### config.mk
export PLATFORM = ihp-sg13g2
export DESIGN_NAME = fsm_steer
export DESIGN_NICKNAME = d
export VERILOG_FILES = /design/src/rtl/fsm_steer.sv
export SDC_FILE = /design/constraint.sdc
export NUM_CORES = 1
export LEC_CHECK = 0
export BUFFER_PORTS_ARGS = -buffer_cell sg13g2_buf_2
export CORE_AREA = 18 18 81 84
export DETAILED_ROUTE_END_ITERATION = 12
export DIE_AREA = 0 0 99 102
export PLACE_DENSITY = 0.69
export SLEW_MARGIN = 10
export SYNTH_ARGS = -nofsm -noshare
export SYNTH_HDL_FRONTEND = slang
export SYNTH_SLANG_ARGS = --single-unit
### constraint.sdc
create_clock -name clk -period 3.7 [get_ports clk]
set_clock_uncertainty 0.2 [all_clocks]
set_input_delay 0.74 -clock clk [delete_from_list [all_inputs] [get_ports clk]]
set_output_delay 0.74 -clock clk [all_outputs]
set_load 0.03 [all_outputs]
### src/rtl/fsm_steer.sv
// fsm_steer: input-side driver for the eight-state, 2-bit-input FSM.
//
// The block owns the FSM's `a` bus and keeps a mirror of the FSM state by
// applying the same transition table to the symbol it drives. On a request
// it drives the shortest symbol sequence into the requested state. It also
// compares the FSM's reported output code against the mirror every cycle.
//
// Request handshake: `start`/`target` are sampled only while idle (busy=0).
// A request for the state the FSM already sits in completes in the same
// cycle (done=1, busy stays 0). Otherwise the first move is driven in the
// request cycle and busy rises on the next cycle. `done` is high exactly in
// the cycle the FSM occupies the target state. While busy, start/target are
// ignored.
//
// Ports:
//   clk        clock shared with the FSM
//   reset      asynchronous, active-high; clears mirror, control and flags
//   start      request strobe (idle only)
//   target     destination state 0..7, sampled with start
//   saida      observed FSM output code
//   a          symbol driven to the FSM (combinational)
//   busy       high while a request is being steered
//   done       high in the cycle the FSM is in the target state
//   err        sticky error (divergence or move budget exhausted)
//   steps      moves taken by the current/last request
//   dbg_mirror mirrored FSM state, for observation only
module fsm_steer #(
   parameter logic [1:0] IDLE_SYM  = 2'd0,
   parameter int         MAX_STEPS = 8
) (
   input  logic       clk,
   input  logic       reset,
   input  logic       start,
   input  logic [2:0] target,
   input  logic [2:0] saida,
   output logic [1:0] a,
   output logic       busy,
   output logic       done,
   output logic       err,
   output logic [3:0] steps,
   output logic [2:0] dbg_mirror
);

   typedef enum logic {IDLE = 1'b0, RUN = 1'b1} ctl_t;

   ctl_t       ctl;
   logic [2:0] mirror;
   logic [2:0] tgt_q;
   logic [2:0] eff_tgt;
   logic       req_active;

   // Next FSM state for state s under symbol sym.
   function automatic logic [2:0] t_next(input logic [2:0] s, input logic [1:0] sym);
      logic [7:0][2:0] row;   // row[sym], sym 3..0 listed left to right
      case (s)
         3'd0:    row = {12'b0, 3'd5, 3'd1, 3'd3, 3'd1};
         3'd1:    row = {12'b0, 3'd5, 3'd3, 3'd3, 3'd2};
         3'd2:    row = {12'b0, 3'd5, 3'd7, 3'd4, 3'd0};
         3'd3:    row = {12'b0, 3'd5, 3'd2, 3'd2, 3'd0};
         3'd4:    row = {12'b0, 3'd5, 3'd1, 3'd3, 3'd0};
         3'd5:    row = {12'b0, 3'd6, 3'd1, 3'd3, 3'd0};
         3'd6:    row = {12'b0, 3'd3, 3'd1, 3'd3, 3'd0};
         default: row = {12'b0, 3'd5, 3'd1, 3'd2, 3'd0};
      endcase
      return row[{1'b0, sym}];
   endfunction

   // Output code reported by the FSM; state 7 aliases code 3.
   function automatic logic [2:0] code_of(input logic [2:0] s);
      return (s == 3'd7) ? 3'd3 : s;
   endfunction

   // First symbol of a shortest path from s to t, ties to the lowest symbol.
   // Each row lists targets 7..0 left to right.
   function automatic logic [1:0] hop(input logic [2:0] s, input logic [2:0] t);
      logic [7:0][1:0] row;
      case (s)
         3'd0:    row = {2'd0, 2'd3, 2'd3, 2'd0, 2'd1, 2'd0, 2'd0, 2'd0};
         3'd1:    row = {2'd0, 2'd3, 2'd3, 2'd0, 2'd1, 2'd0, 2'd0, 2'd0};
         3'd2:    row = {2'd2, 2'd3, 2'd3, 2'd1, 2'd0, 2'd0, 2'd0, 2'd0};
         3'd3:    row = {2'd1, 2'd3, 2'd3, 2'd1, 2'd0, 2'd1, 2'd0, 2'd0};
         3'd4:    row = {2'd1, 2'd3, 2'd3, 2'd0, 2'd1, 2'd1, 2'd2, 2'd0};
         3'd5:    row = {2'd1, 2'd3, 2'd0, 2'd1, 2'd1, 2'd1, 2'd2, 2'd0};
         3'd6:    row = {2'd1, 2'd0, 2'd0, 2'd1, 2'd1, 2'd1, 2'd2, 2'd0};
         default: row = {2'd0, 2'd3, 2'd3, 2'd1, 2'd0, 2'd1, 2'd2, 2'd0};
      endcase
      return (s == t) ? IDLE_SYM : row[t];
   endfunction

   // A request is being served this cycle: either running, or a fresh
   // start accepted from idle (whose target is used before it is latched).
   assign req_active = (ctl == RUN) || (ctl == IDLE && start);
   assign eff_tgt    = (ctl == IDLE && start) ? target : tgt_q;

   always_comb begin
      a    = IDLE_SYM;
      done = 1'b0;
      if (req_active) begin
         if (mirror == eff_tgt) begin
            done = 1'b1;
         end else begin
            a = hop(mirror, eff_tgt);
         end
      end
   end

   assign busy       = (ctl == RUN);
   assign dbg_mirror = mirror;

   always_ff @(posedge clk or posedge reset) begin
      if (reset) begin
         mirror <= 3'd0;
         ctl    <= IDLE;
         tgt_q  <= 3'd0;
         steps  <= 4'd0;
         err    <= 1'b0;
      end else begin
         // The FSM has no self-loops, so the mirror moves every cycle.
         mirror <= t_next(mirror, a);
         if (saida != code_of(mirror)) begin
            // Mirror no longer trustworthy: abort whatever was in flight.
            err <= 1'b1;
            ctl <= IDLE;
         end else begin
            case (ctl)
               IDLE: begin
                  if (start) begin
                     if (mirror == target) begin
                        steps <= 4'd0;
                     end else begin
                        tgt_q <= target;
                        steps <= 4'd1;
                        ctl   <= RUN;
                     end
                  end
               end
               RUN: begin
                  if (mirror == tgt_q) begin
                     ctl <= IDLE;
                  end else if (steps >= 4'(MAX_STEPS)) begin
                     err <= 1'b1;
                     ctl <= IDLE;
                  end else if (steps != 4'hF) begin
                     steps <= steps + 4'd1;
                  end
               end
               default: ctl <= IDLE;
            endcase
         end
      end
   end

endmodule
### ihp-sg13g2_excerpts/config.mk
# From ihp-sg13g2/config.mk (excerpt)
# A value set with ?= is a default, which the design's own settings replace.
export DONT_USE_CELLS += \
sg13g2_lgcp_1 \
sg13g2_sighold \
sg13g2_slgcp_1 \
sg13g2_dfrbp_2
export CORE_MARGIN ?= 17.5
export PLACE_DENSITY ?= 0.65
export MIN_ROUTING_LAYER    ?= Metal2
export MAX_ROUTING_LAYER    ?= Metal5
### ihp-sg13g2_excerpts/tech.lef
# From ihp-sg13g2/lef/sg13g2_tech.lef (excerpt)
LAYER Metal2
  TYPE ROUTING ;
  DIRECTION VERTICAL ;
  PITCH 0.48 ;
  WIDTH 0.20 ;
END Metal2
LAYER Metal3
  TYPE ROUTING ;
  DIRECTION HORIZONTAL ;
  PITCH 0.42 ;
  WIDTH 0.20 ;
END Metal3
LAYER Metal4
  TYPE ROUTING ;
  DIRECTION VERTICAL ;
  PITCH 0.48 ;
  WIDTH 0.20 ;
END Metal4
LAYER Metal5
  TYPE ROUTING ;
  DIRECTION HORIZONTAL ;
  PITCH 0.42 ;
  WIDTH 0.20 ;
END Metal5
# From ihp-sg13g2/lef/sg13g2_stdcell.lef (excerpt)
SITE CoreSite
  CLASS CORE ;
  SIZE 0.48 BY 3.78 ;
END CoreSite
### ihp-sg13g2_excerpts/setRC.tcl
# From ihp-sg13g2/setRC.tcl (excerpt)
# Resistance in kohm and capacitance in pF, per um of wire. Final timing uses extracted values instead.
set_layer_rc -layer Metal2 -resistance 2.53519E-03 -capacitance 1.69121E-04
set_layer_rc -layer Metal3 -resistance 1.54329E-03 -capacitance 1.82832E-04
set_layer_rc -layer Metal4 -resistance 6.31424E-04 -capacitance 1.66454E-04
set_layer_rc -layer Metal5 -resistance 6.84051E-04 -capacitance 8.57431E-05
set_wire_rc -signal -resistance 2.07259E-03 -capacitance 1.73072E-04
set_wire_rc -clock -resistance 2.48603E-03 -capacitance 1.44812E-04
### ihp-sg13g2_excerpts/cells.lib
/* An excerpt, not the whole library; the values are those that the flow read. It holds, for a
   selection of cell families, the type with the most instances after synthesis (run 1). Some cells
   of the worst setup path after layout (run 1) are included. Delay tables are given for some arcs
   of that path, cut to the rows and columns near its slews and loads. Where several tables fit an
   arc's edges, the slowest sets its delay; tables that set no delay on this path are left out.
   Further tables are examples, with their first few index points only. Everything else is left out.
   */
/* ihp-sg13g2/lib/sg13g2_stdcell_typ_1p20V_25C.lib */
library (sg13g2_stdcell_typ_1p20V_25C) {
  delay_model : table_lookup;
  capacitive_load_unit (1,pf);
  leakage_power_unit : "1pW";
  time_unit : "1ns";
  voltage_unit : "1V";
  nom_temperature : 25;
  nom_voltage : 1.2;
  operating_conditions (sg13g2_stdcell_typ_1p20V_25C) {
    process : 1;
    temperature : 25;
    voltage : 1.2;
  }
  power_lut_template (POWER_7x7ds1) {
    variable_1 : input_transition_time;
    variable_2 : total_output_net_capacitance;
  }
  lu_table_template (TIMING_DELAY_7x7ds1) {
    variable_1 : input_net_transition;
    variable_2 : total_output_net_capacitance;
  }
  power_lut_template (passive_POWER_7x1ds1) {
    variable_1 : input_transition_time;
  }
  cell (sg13g2_a221oi_1) {
    area : 14.5152;
    pin (Y) {
      direction : "output";
      function : "!((A1*A2)+(B1*B2)+C1)";
      timing () {
        related_pin : "B2";
        timing_sense : negative_unate;
        timing_type : combinational;
        when : "(A1 * !A2 * B1 * !C1)";
        cell_rise (TIMING_DELAY_7x7ds1) {
          index_1 ("0.0186, 0.0966");
          index_2 ("0.001, 0.0234");
          values ( \
            "0.107336, 0.3069", \
            "0.136267, 0.33759" \
          );
        }
      }
    }
    pin (A1) {
      direction : "input";
      capacitance : 0.00296655;
    }
    pin (A2) {
      direction : "input";
      capacitance : 0.00300247;
    }
    pin (B1) {
      direction : "input";
      capacitance : 0.00292453;
    }
    pin (B2) {
      direction : "input";
      capacitance : 0.00302059;
    }
    pin (C1) {
      direction : "input";
      capacitance : 0.0028559;
    }
  }
  cell (sg13g2_buf_2) {
    area : 9.072;
    pin (X) {
      direction : "output";
      function : "A";
      timing () {
        related_pin : "A";
        timing_sense : positive_unate;
        timing_type : combinational;
        cell_rise (TIMING_DELAY_7x7ds1) {
          index_1 ("0.0186, 0.0966");
          index_2 ("0.001, 0.0468");
          values ( \
            "0.0560683, 0.126202", \
            "0.0935084, 0.164723" \
          );
        }
      }
    }
    pin (A) {
      direction : "input";
      capacitance : 0.00261926;
    }
  }
  cell (sg13g2_dfrbpq_1) {
    area : 48.9888;
    cell_leakage_power : 510.516;
    pin (Q) {
      direction : "output";
      function : "IQ";
    }
    pin (CLK) {
      direction : "input";
      capacitance : 0.00276968;
      internal_power () {
        rise_power (passive_POWER_7x1ds1) {
          index_1 ("0.0186, 0.0966");
          values ( \
            "0.0110468, 0.0106605" \
          );
        }
      }
    }
    pin (D) {
      direction : "input";
      capacitance : 0.00141962;
    }
    pin (RESET_B) {
      direction : "input";
      capacitance : 0.00508666;
    }
    ff (IQ,IQN) {
      clear : "RESET_B'";
      clocked_on : "CLK";
      next_state : "D";
    }
  }
  cell (sg13g2_inv_1) {
    area : 5.4432;
    cell_leakage_power : 63.0032;
    pin (Y) {
      direction : "output";
      function : "!(A)";
      timing () {
        related_pin : "A";
        timing_sense : negative_unate;
        timing_type : combinational;
        cell_rise (TIMING_DELAY_7x7ds1) {
          index_1 ("0.0966, 0.174, 0.3294");
          index_2 ("0.001, 0.0234");
          values ( \
            "0.0398334, 0.127379", \
            "0.0494593, 0.16103", \
            "0.06145, 0.213087" \
          );
        }
      }
    }
    pin (A) {
      direction : "input";
      capacitance : 0.00286745;
    }
  }
  cell (sg13g2_mux2_1) {
    area : 18.144;
    pin (X) {
      direction : "output";
      function : "(!S*A0)+(S*A1)";
      timing () {
        related_pin : "S";
        timing_sense : positive_unate;
        timing_type : combinational;
        when : "(!A0 * A1)";
        cell_fall (TIMING_DELAY_7x7ds1) {
          index_1 ("0.0186, 0.0966");
          index_2 ("0.001, 0.0234, 0.039");
          values ( \
            "0.108231, 0.174103, 0.210186", \
            "0.13872, 0.20482, 0.241274" \
          );
        }
      }
    }
    pin (A0) {
      direction : "input";
      capacitance : 0.00278055;
    }
    pin (A1) {
      direction : "input";
      capacitance : 0.00288461;
    }
    pin (S) {
      direction : "input";
      capacitance : 0.00505031;
    }
  }
  cell (sg13g2_mux2_2) {
    area : 19.9584;
    pin (X) {
      direction : "output";
      function : "(!S*A0)+(S*A1)";
      timing () {
        related_pin : "S";
        timing_sense : negative_unate;
        timing_type : combinational;
        when : "(A0 * !A1)";
        cell_fall (TIMING_DELAY_7x7ds1) {
          index_1 ("0.174, 0.3294, 0.6408");
          index_2 ("0.001, 0.0468, 0.078");
          values ( \
            "0.214624, 0.293276, 0.331283", \
            "0.245266, 0.323874, 0.36169", \
            "0.28999, 0.36845, 0.406695" \
          );
        }
      }
    }
    pin (A0) {
      direction : "input";
      capacitance : 0.00277208;
    }
    pin (A1) {
      direction : "input";
      capacitance : 0.00287527;
    }
    pin (S) {
      direction : "input";
      capacitance : 0.00504218;
    }
  }
  cell (sg13g2_nand2_2) {
    area : 10.8864;
    pin (Y) {
      direction : "output";
      function : "!(A*B)";
      timing () {
        related_pin : "A";
        timing_sense : negative_unate;
        timing_type : combinational;
        cell_fall (TIMING_DELAY_7x7ds1) {
          index_1 ("0.174, 0.3294");
          index_2 ("0.001, 0.0468");
          values ( \
            "0.0604594, 0.205843", \
            "0.0763355, 0.262417" \
          );
        }
      }
    }
    pin (A) {
      direction : "input";
      capacitance : 0.00559162;
    }
    pin (B) {
      direction : "input";
      capacitance : 0.00571313;
    }
  }
  cell (sg13g2_nor2_1) {
    area : 7.2576;
    cell_leakage_power : 82.9235;
    pin (Y) {
      direction : "output";
      function : "!(A+B)";
    }
    pin (A) {
      direction : "input";
      capacitance : 0.00304068;
    }
    pin (B) {
      direction : "input";
      capacitance : 0.00291906;
    }
  }
  cell (sg13g2_nor2b_2) {
    area : 12.7008;
    pin (Y) {
      direction : "output";
      function : "!(A+!B_N)";
      timing () {
        related_pin : "B_N";
        timing_sense : positive_unate;
        timing_type : combinational;
        cell_rise (TIMING_DELAY_7x7ds1) {
          index_1 ("0.0186, 0.0966, 0.174");
          index_2 ("0.001, 0.0468");
          values ( \
            "0.0785573, 0.213982", \
            "0.116584, 0.252127", \
            "0.14183, 0.278166" \
          );
        }
      }
    }
    pin (A) {
      direction : "input";
      capacitance : 0.00567165;
    }
    pin (B_N) {
      direction : "input";
      capacitance : 0.00268047;
    }
  }
  cell (sg13g2_o21ai_1) {
    area : 9.072;
    cell_leakage_power : 126.64;
    pin (Y) {
      direction : "output";
      function : "!((A1+A2)*B1)";
    }
    pin (A1) {
      direction : "input";
      capacitance : 0.00337155;
    }
    pin (A2) {
      direction : "input";
      capacitance : 0.0033406;
    }
    pin (B1) {
      direction : "input";
      capacitance : 0.00320963;
    }
  }
  cell (sg13g2_xnor2_1) {
    area : 14.5152;
    cell_leakage_power : 194.767;
    pin (Y) {
      direction : "output";
      function : "!(A^B)";
      internal_power () {
        related_pin : "B";
        rise_power (POWER_7x7ds1) {
          index_1 ("0.0186, 0.0966");
          index_2 ("0.001, 0.0234");
          values ( \
            "0.00795466, 0.0079216", \
            "0.00761747, 0.00777512" \
          );
        }
      }
    }
    pin (A) {
      direction : "input";
      capacitance : 0.00562179;
    }
    pin (B) {
      direction : "input";
      capacitance : 0.00508831;
    }
  }
}
Cells and area after synthesis (run 1), for the excerpt's cell types
cells by type
  cell                           number  area (µm²)
  inv_1                          14      76.2
  dfrbpq_1                       12      587.9
  xnor2_1                        10      145.2
  o21ai_1                        10      90.7
  nor2_1                         9       65.3
  mux2_1                         6       108.9
  mux2_2                         5       99.8
  a221oi_1                       4       58.1
  nor2b_2                        1       12.7
  nand2_2                        1       10.9
  buf_2                          1       9.1
  types not in the excerpt (19)  57      578.6
  total                          130     1843.3

Slew, load and delay along the final worst setup path (run 1)
Extracted parasitics: loads include the wires, and delays are computed at the effective capacitance, not at the whole load.

start of the path
  path type = input to output
  arrival at the input port = 0.7400 ns

arcs
  cell      arc       transitions   input wire delay (ns)  slew at the input (ns)  load (pF)  arc delay (ns)  arrival at the output (ns)
  buf_2     A to X    rise to rise  0.0000                 0.0001                  0.0112     0.0627          0.8027
  nor2b_2   B_N to Y  rise to rise  0.0001                 0.0328                  0.0376     0.1933          0.9961
  mux2_2    S to X    rise to fall  0.0004                 0.1767                  0.0201     0.2478          1.2444
  mux2_1    S to X    fall to fall  0.0002                 0.0611                  0.0055     0.1381          1.3827
  a221oi_1  B2 to Y   fall to rise  0.0000                 0.0420                  0.0112     0.2074          1.5901
  nand2_2   A to Y    rise to fall  0.0001                 0.2008                  0.0250     0.1430          1.7332
  inv_1     A to Y    fall to rise  0.0002                 0.1143                  0.0031     0.0507          1.7841
  buf_2     A to X    rise to rise  0.0000                 0.0389                  0.0322     0.1134          1.8975

at the end point
  data arrival time = 1.8980 ns
  required time = 2.7600 ns
  path slack = 0.8620 ns

==> results.yml, run 1 <==
timing:
  worst_pin_slew_ns: 0.344
  rsz0062_at_grt: "no"
  final_hold_viol_count: 0
  max_freq_ghz: 0.352
  tns_ns: 0
  final.period_utilization_pct: 76.7
  drv_fanout: 0
  holdWs_ns: 0.130
  final_max_slew_viol_count: 0
  relSlewSlack_pct: 86.3
  setup_viol: 0
  period_minus_slack_ns: 2.84
floorplanning:
  tap_cells: 0
  die_h_um: 102
  die_w_um: 99
  die-area_um2: 10100
  fp-row-count: 17
  initial_utilization_pct: 46.0
  core-area_um2: 4010
  io_pins: 21
route:
  highest_layer: "Metal4"
  wl_metal3_mm: 1.53
  avgViaCountPerCell: 6.18
  drc: 0
  first_pass_iters: 4
  wl_metal2_mm: 1.85
  first_iter_violations: 85
  ant_nets: 0
  finalWirelength_mm: 3.43
  wl_metal4_um: 47
  wl_per_cell_um: 22.6
  num_vias: 939
logic_synthesis:
  synth_ff_type: "dfrbpq_1"
  ys_ff_latch: 12
  yosys_warnings: 1
  synthCells: 130
  synthTopCellsByArea: "dfrbpq_1 32%, xnor2_1 7.9%, mux2_1 5.9%"
  synth_area_um2: 1840
  synth-seq-area-share_pct: 31.9
  synth_cell_type_count: 30
  synth_largest_area_cell: "dfrbpq_1"
  synth_top_area_share_pct: 31.9
  synth_fp_nets: 139
  synth_area_per_cell_um2: 14.2
finish:
  layout_common_cells: "23 x buf_2, 14 x inv_1, 12 x dfrbpq_1"
  final_common_cell: "buf_2"
  drive_gt1_share_pct: 20.4
  diodes: 0
  syn2layout_area_growth_pct: 8.76
  nets: 163
  fill_cells: 246
clocking:
  postCtsSetupBuffers: 0
  htreeDepth: 1
  cts_hold_buf: 0
  cts_resized: 0
  clock_path_buffers: 2
  clkLatencyLatePin_ns: 0.16
  clkTransAtPathRegs_ns: 0.06
  clock-sinks: 12
  tritoncts: "built"
  cts-root-buf: "buf_2"
  cts_made_buffers: 3
grt:
  antenna_found_initial: 0
  grtUsageTotal_pct: 5.06
  grt_pass1_wl_mm: 5.79
  grt_overflow: 0
  first_global_vias: 956
  grt_max_degree: 9
placed_design:
  io_buffers: 20
  place_hpwl_mm: 2.80
  place.gp.congestion: 0.477
setup_path:
  worstPathMaxFanout: 7
  worstPathRequired_ns: 2.76
  endpoint_kind: "primary output"
  worstSetupPathType: "primary input to primary output"
  start_kind: "primary input"
  cp.arrival_ns: 1.90
pwr:
  power.density_nw_per_um2: 327
  p_leak_nw: 133
  ir_drop_v: 0.00352
hold_path:
  hold_class: "flop to flop"
status:
  outcome: "completed"
job:
  maxCapViolations: 0
==> final cells by class <==
| type | count | area [um2] | area share (%) |
|---|---|---|---|
| multi-input combinational | 98 | 1100 | 54.7 |
| sequential | 12 | 588 | 29.3 |
| timing repair buffer | 25 | 218 | 10.9 |
| inverter | 14 | 76.2 | 3.80 |
| clock buffer | 3 | 27.2 | 1.36 |
==> flip-flops by register name, indices dropped and copies added, names as in the netlist <==
| signal | count |
|---|---|
| steps | 4 |
| tgt_q | 3 |
| err | 1 |
| dbg_mirror | 3 |
| busy | 1 |
==> per-stage QoR <==
step                      worst slack [ns]  cells  cell area (um2)  power [W]  util, %
after CTS                            0.859    152             2000   0.000657     50.0
after global routing                 0.769    152             2000   0.000703     50.0
after floorplan                       1.06    130             1840   0.000544        -
final                                0.862    152             2000   0.000656     50.0
after global placement               0.913    149             1980   0.000609     49.3
after detailed placement             0.862    149             1980   0.000616     49.3
==> cell families after synthesis <==
kind of cell | synth area share (%)
compound gates | 17.3
xor+xnor | 8.66
buf+inv | 8.66
flops | 31.9
mux | 11.3
simple gates | 22.1
==> synthesized netlist by cell type (2+ instances only) <==
| master | number |
|---|---|
| a221oi_1 | 4 |
| inv_1 | 14 |
| nand3_1 | 5 |
| dfrbpq_1 | 12 |
| mux2_1 | 6 |
| and2_1 | 3 |
| a21o_1 | 5 |
| nand2b_1 | 3 |
| xnor2_1 | 10 |
| mux2_2 | 5 |
| buf_4 | 3 |
| a22oi_1 | 4 |
| o21ai_1 | 10 |
| nand4_1 | 2 |
| nand2_1 | 8 |
| nor2_1 | 9 |
| or2_1 | 2 |
| nor2b_1 | 4 |
| nor3_1 | 4 |
| a21oi_1 | 7 |
==> final timing paths <==
path                                     from       end  slack (ns)  cells past startpoint
worst max-delay path                    start      a[0]        0.86                      8
worst min-delay path                 steps[0]  steps[0]        0.13                      2
worst max register to register  dbg_mirror[0]  tgt_q[2]        1.85                      8
worst min register to register       steps[0]  steps[0]        0.13                      2
max in group asynchronous               reset  tgt_q[0]        2.33                      3
min in group asynchronous               reset  steps[1]        0.69                      2
==> critical path: stages <==
cell and delay (ns):
buf_2 0.06, nor2b_2 0.19, mux2_2 0.25, mux2_1 0.14, a221oi_1 0.21, nand2_2 0.14
inv_1 0.05, buf_2 0.11
==> power by group <==
group,switching [W],internal (W)
Combinational,0.000196,0.000148
Sequential,0.0000353,0.000236
Clock,0.0000241,0.0000162
Total,0.000255,0.000401
==> per-layer routing <==
| metal | up-vias | GRT usage (%) |
|---|---|---|
| Metal2 | 428 | 12.5 |
| Metal4 | 0 | 0 |
| Metal1 | 498 | - |
| Metal5 | - | 0 |
| Metal3 | 13 | 8.18 |
Note: power is estimated with default switching activity, not from simulation.
==> inputs of run 2 (changes only) <==
ABC_AREA = 1   (was not set)
PLACE_DENSITY = 0.73   (was 0.69)
clock period = 2.38 ns   (was 3.7 ns; I/O delays follow)
==> run 2 against run 1 <==
Sequential power grew 65%; via count grew 5.9%; sequential share of layout area shrank 0.39 points; final cell count grew 9.9%; register-to-register slack lost 1.1 ns; synthesized area grew 2.0%; critical path depth shrank 1; non-clock buffer count is the same; die area is the same; synthesized cell count grew 9.2%.
==> results.yml, run 2 <==
grt:
  grt_overflow: 0
  grtUsageTotal_pct: 5.06
  first_global_vias: 1004
  grt_pass1_wl_mm: 5.85
  antenna_found_initial: 0
  grt_max_degree: 9
clocking:
  clkLatencyLatePin_ns: 0.17
  postCtsSetupBuffers: 0
  tritoncts: "built"
  clkTransAtPathRegs_ns: 0.07
  htreeDepth: 1
  clock-sinks: 12
  cts_hold_buf: 0
  clock_path_buffers: 2
  cts_resized: 0
  cts-root-buf: "buf_2"
  cts_made_buffers: 3
route:
  wl_metal2_mm: 2.04
  wl_metal3_mm: 1.30
  num_vias: 994
  avgViaCountPerCell: 5.95
  wl_metal4_um: 95
  ant_nets: 0
  drc: 0
  finalWirelength_mm: 3.43
  first_iter_violations: 96
  wl_per_cell_um: 20.5
  first_pass_iters: 4
hold_path:
  hold_class: "flop to flop"
status:
  outcome: "completed"
timing:
  rsz0062_at_grt: "no"
  max_freq_ghz: 0.484
  tns_ns: 0
  fin_ws_ns: 0.312
  final_hold_viol_count: 0
  period_minus_slack_ns: 2.07
  setup_viol: 0
  final.period_utilization_pct: 86.9
  worst_pin_slew_ns: 0.253
  holdWs_ns: 0.115
  drv_fanout: 0
  final_max_slew_viol_count: 0
  relSlewSlack_pct: 89.9
logic_synthesis:
  synth_cell_type_count: 25
  synthTopCellsByArea: "dfrbpq_1 31%, nand3_1 11%, nand2_1 9.7%"
  synthMostInstantiatedCell: "nand2_1"
  synth_top_area_share_pct: 31.3
  synth_fp_nets: 151
  yosys_warnings: 1
  synth_ff_type: "dfrbpq_1"
  synth_common_cells: "25 x nand2_1, 22 x nand3_1, 13 x inv_1"
  ys_ff_latch: 12
  synth_largest_area_cell: "dfrbpq_1"
  synth_area_per_cell_um2: 13.2
  synthCells: 142
  synth-seq-area-share_pct: 31.3
  synth_area_um2: 1880
floorplanning:
  die_w_um: 99
  fp-row-count: 17
  initial_utilization_pct: 46.9
  tap_cells: 0
  die_h_um: 102
  core-area_um2: 4010
  io_pins: 21
  die-area_um2: 10100
setup_path:
  worstPathMaxFanout: 5
  endpoint_kind: "primary output"
  worstPathRequired_ns: 1.70
  cpPeakStageDelay_ns: 0.24
  worstSetupPathType: "primary input to primary output"
  crit_top_cell: "buf_2"
  cpMaxStageDelayCell: "o21ai_1"
  cp.arrival_ns: 1.39
  path_cells: "buf_2 -> inv_1 -> nor2_2 -> o21ai_1 -> nand4_1 -> a21oi_2 -> buf_2"
  start_kind: "primary input"
placed_design:
  io_buffers: 20
  place.gp.congestion: 0.455
  dpl_worst_slack_ns: 0.320
  place_hpwl_mm: 2.83
job:
  maxCapViolations: 0
finish:
  nets: 178
  layout_common_cells: "25 x nand2_1, 23 x buf_2, 22 x nand3_1"
  final_common_cell: "nand2_1"
  finish.utilization_pct: 50.7
  syn2layout_area_growth_pct: 8.11
  largest_reg_flops: 4
  diodes: 0
  drive_gt1_share_pct: 27.5
  fill_cells: 246
  top_register: "steps"
pwr:
  total_power_w: 0.00105
  p_leak_nw: 132
  power.density_nw_per_um2: 515
  ir_drop_v: 0.00178
[run 2: cell types whose count changed in the layout (fill, tap and decap cells not counted), moves of 5 or more]
cell	change
nand2_2	+11
nand2_1	+17
nand3_1	+17
mux2_1	-5
mux2_2	-5
a21o_1	-5
[run 2: power by group]
part	internal (W)	switching, W
registers	0.000378	0.0000701
clock network	0.0000253	0.0000407
logic	0.000205	0.000327
[run 2: worst paths after layout]
kind	endpoint	cells after the start	slack (ns)	start
max	a[1]	7	0.31	start
min	err	1	0.12	err
max reg2reg	dbg_mirror[2]	7	0.80	busy
min reg2reg	err	1	0.12	err
max in group asynchronous	tgt_q[2]	3	1.27	reset
min in group asynchronous	err	2	0.41	reset
[run 2: cell type report]
type	count	area [um2]	share of cell area, %
Multi-Input combinational cell	110	1080	53.2
Inverter	17	118	5.80
Clock buffer	3	27.2	1.34
Sequential cell	12	588	28.9
Timing Repair Buffer	25	218	10.7
[run 2: logic make-up (layout without fill, tap and decap cells)]
group           after synthesis  count (layout)  synth area share (%)
compound gates               19              19                  10.0
flops                        12              12                  31.3
mux                           1               1                 0.965
xor+xnor                     13              13                  10.0
buf+inv                      20              45                  11.2
simple gates                 77              77                  36.5
[run 2: metal layers]
| metal | vias to the layer above | share of wire (%) | GRT usage (%) |
|---|---|---|---|
| Metal1 | 527 | - | - |
| Metal2 | 444 | 59 | 13.8 |
| Metal3 | 23 | 38 | 7.02 |
| Metal4 | 0 | 2.8 | 0.141 |
| Metal5 | - | 0 | 0 |
[run 2: worst max-delay path, delay by kind of cell]
family / cells / cell delay [ns]
buffers and inverters: 3 / 0.26
and+or+nand+nor: 2 / 0.28
AOI/OAI and AO/OA: 2 / 0.38
[run 2: through the flow]
stage,cell area [um2],std cells
floorplan,1880,142
global placement,2000,164
detailed placement,2000,164
CTS,2030,167
global route,2030,167
finish,2030,167
==> inputs of run 3 (changes only) <==
BUFFER_PORTS_ARGS = not set   (was -buffer_cell sg13g2_buf_2)
DONT_BUFFER_PORTS = 1   (was not set)
PLACE_DENSITY = 0.66   (was 0.73)
==> run 3 against run 2 <==
Routed wire length fell by 8.1%; sequential share of layout area rose by 2.7 points; combinational power fell by 16%; register-to-register slack got worse by 0.16 ns; clock-buffer cell count did not move; flip-flop and latch count did not move; via count fell by 10%; largest power group is now sequential cells.
==> results.yml, run 3 (synthesis results as in run 2) <==
status:
  outcome: "completed"
setup_path:
  worstPathMaxFanout: 7
  path_cells: "nor2_2 -> o21ai_1 -> nand4_1 -> a21oi_2"
  worstPathRequired_ns: 1.70
  r2r.worst_path.cells: 6
  worstSetupPathType: "flop to primary output"
  cpPeakStageDelay_ns: 0.41
  reg2reg_slack_ns: 0.64
  r2r_start: "busy"
  start_kind: "flop"
  cp.arrival_ns: 1.39
  cp-startpoint: "busy"
  cpMaxStageDelayCell: "dfrbpq_1"
  path_delay_family: "compound AO/OA/AOI/OAI gates"
  timing.rr.end: "dbg_mirror[1]"
  crit_buf_inv: 0
  endpoint_kind: "primary output"
floorplanning:
  die_w_um: 99
  core-area_um2: 4010
  die-area_um2: 10100
  io_pins: 21
  fp-row-count: 17
  tap_cells: 0
  initial_utilization_pct: 46.9
  die_h_um: 102
route:
  finalWirelength_mm: 3.15
  first_pass_iters: 4
  ant_nets: 0
  first_iter_violations: 48
  num_vias: 894
  drc: 0
  wl_per_cell_um: 21.3
  avgViaCountPerCell: 6.04
grt:
  grtUsageTotal_pct: 4.56
  first_global_vias: 844
  antenna_found_initial: 0
  grt_max_degree: 9
  grt_overflow: 0
  grt_pass1_wl_mm: 5.21
finish:
  drive_gt1_share_pct: 17.6
  diodes: 0
  final_common_cell: "nand2_1"
  top_register: "steps"
  fin_area_um2: 1860
  layout_common_cells: "25 x nand2_1, 22 x nand3_1, 13 x inv_1"
  nets: 159
  syn2layout_area_growth_pct: -1.16
  largest_reg_flops: 4
pwr:
  ir_drop_v: 0.00511
  total_power_w: 0.000993
  clkPwrFrac_pct: 6.2
  pwr-share-comb_pct: 44.8
  p_leak_nw: 138
  seqPwrFrac_pct: 49.0
  p_sw_share_pct: 42.2
  power.density_nw_per_um2: 535
  p_sw_w: 0.000419
  internal_power_w: 0.000574
clocking:
  cts_made_buffers: 3
  clkTransAtPathRegs_ns: 0.06
  clock_path_buffers: 2
  clock-sinks: 12
  cts_resized: 0
  clkLatencyLatePin_ns: 0.16
  htreeDepth: 1
  cts_hold_buf: 0
  postCtsSetupBuffers: 0
  cts-root-buf: "buf_2"
  tritoncts: "built"
timing:
  relSlewSlack_pct: 86.3
  drv_fanout: 0
  setup_viol: 0
  period_minus_slack_ns: 2.07
  final.period_utilization_pct: 86.9
  worst_pin_slew_ns: 0.343
  tns_ns: 0
  final_hold_viol_count: 0
  max_freq_ghz: 0.484
  final_max_slew_viol_count: 0
  rsz0062_at_grt: "no"
hold_path:
  hold_class: "flop to flop"
  hold_end: "tgt_q[2]"
  min_from: "tgt_q[2]"
  min_path_cells: 2
job:
  maxCapViolations: 0
placed_design:
  place_hpwl_mm: 2.67
  place.gp.congestion: 0.489
  placed_cell_area_um2: 1830
  io_buffers: 0
run 3: cell count changes in the layout (fill, tap and decap cells not counted):
cell / previous run / this run
buf_2: 23 / 3
buf_1: 5 / 6
run 3: power by group through the flow:
stage	Clock, W	Sequential [W]	Combinational [W]
floorplan	0	0.000480	0.000421
global placement	0	0.000492	0.000439
detailed placement	0	0.000494	0.000445
CTS	0.0000628	0.000490	0.000447
global route	0.0000720	0.000499	0.000502
finish	0.0000612	0.000487	0.000445
run 3: final cells by class:
class / instances / area, um2
sequential: 12 / 588
timing repair buffer: 6 / 43.5
clock buffer: 3 / 27.2
inverter: 17 / 118
multi-input combinational: 110 / 1080
fill: 267 / 2150
run 3: worst register-to-register path, stage by stage, from the launching register on:
cell	delay [ns]
dfrbpq_1	0.41
nor2_2	0.13
o21ai_1	0.24
nand4_1	0.22
a21oi_2	0.23
nand3_1	0.14
nand2_1	0.06
run 3: how the worst max path moves through the flow:
stage / end / depth (start not counted) / slack (ns)
after floorplan: done / 5 / 0.42
final: a[1] / 4 / 0.31
after global routing: a[1] / 4 / 0.13
after global placement: a[1] / 5 / 0.48
after detailed placement: a[1] / 5 / 0.46
after CTS: a[1] / 4 / 0.29
run 3: per-stage QoR:
stage               worst slack, ns  hold WS, ns  instances  util, %
floorplan                     0.420       0.0881        142        -
global placement              0.477        0.122        145     45.7
detailed placement            0.458        0.117        145     45.7
CTS                           0.288        0.135        148     46.3
global route                  0.134        0.153        148     46.3
finish                        0.312        0.129        148     46.3
run 3: layer usage:
metal	up-vias	wire, um	track usage, %
Metal1	484	-	-
Metal5	-	0	0
Metal3	25	1300	6.32
Metal2	385	1770	12.6
Metal4	0	91	0
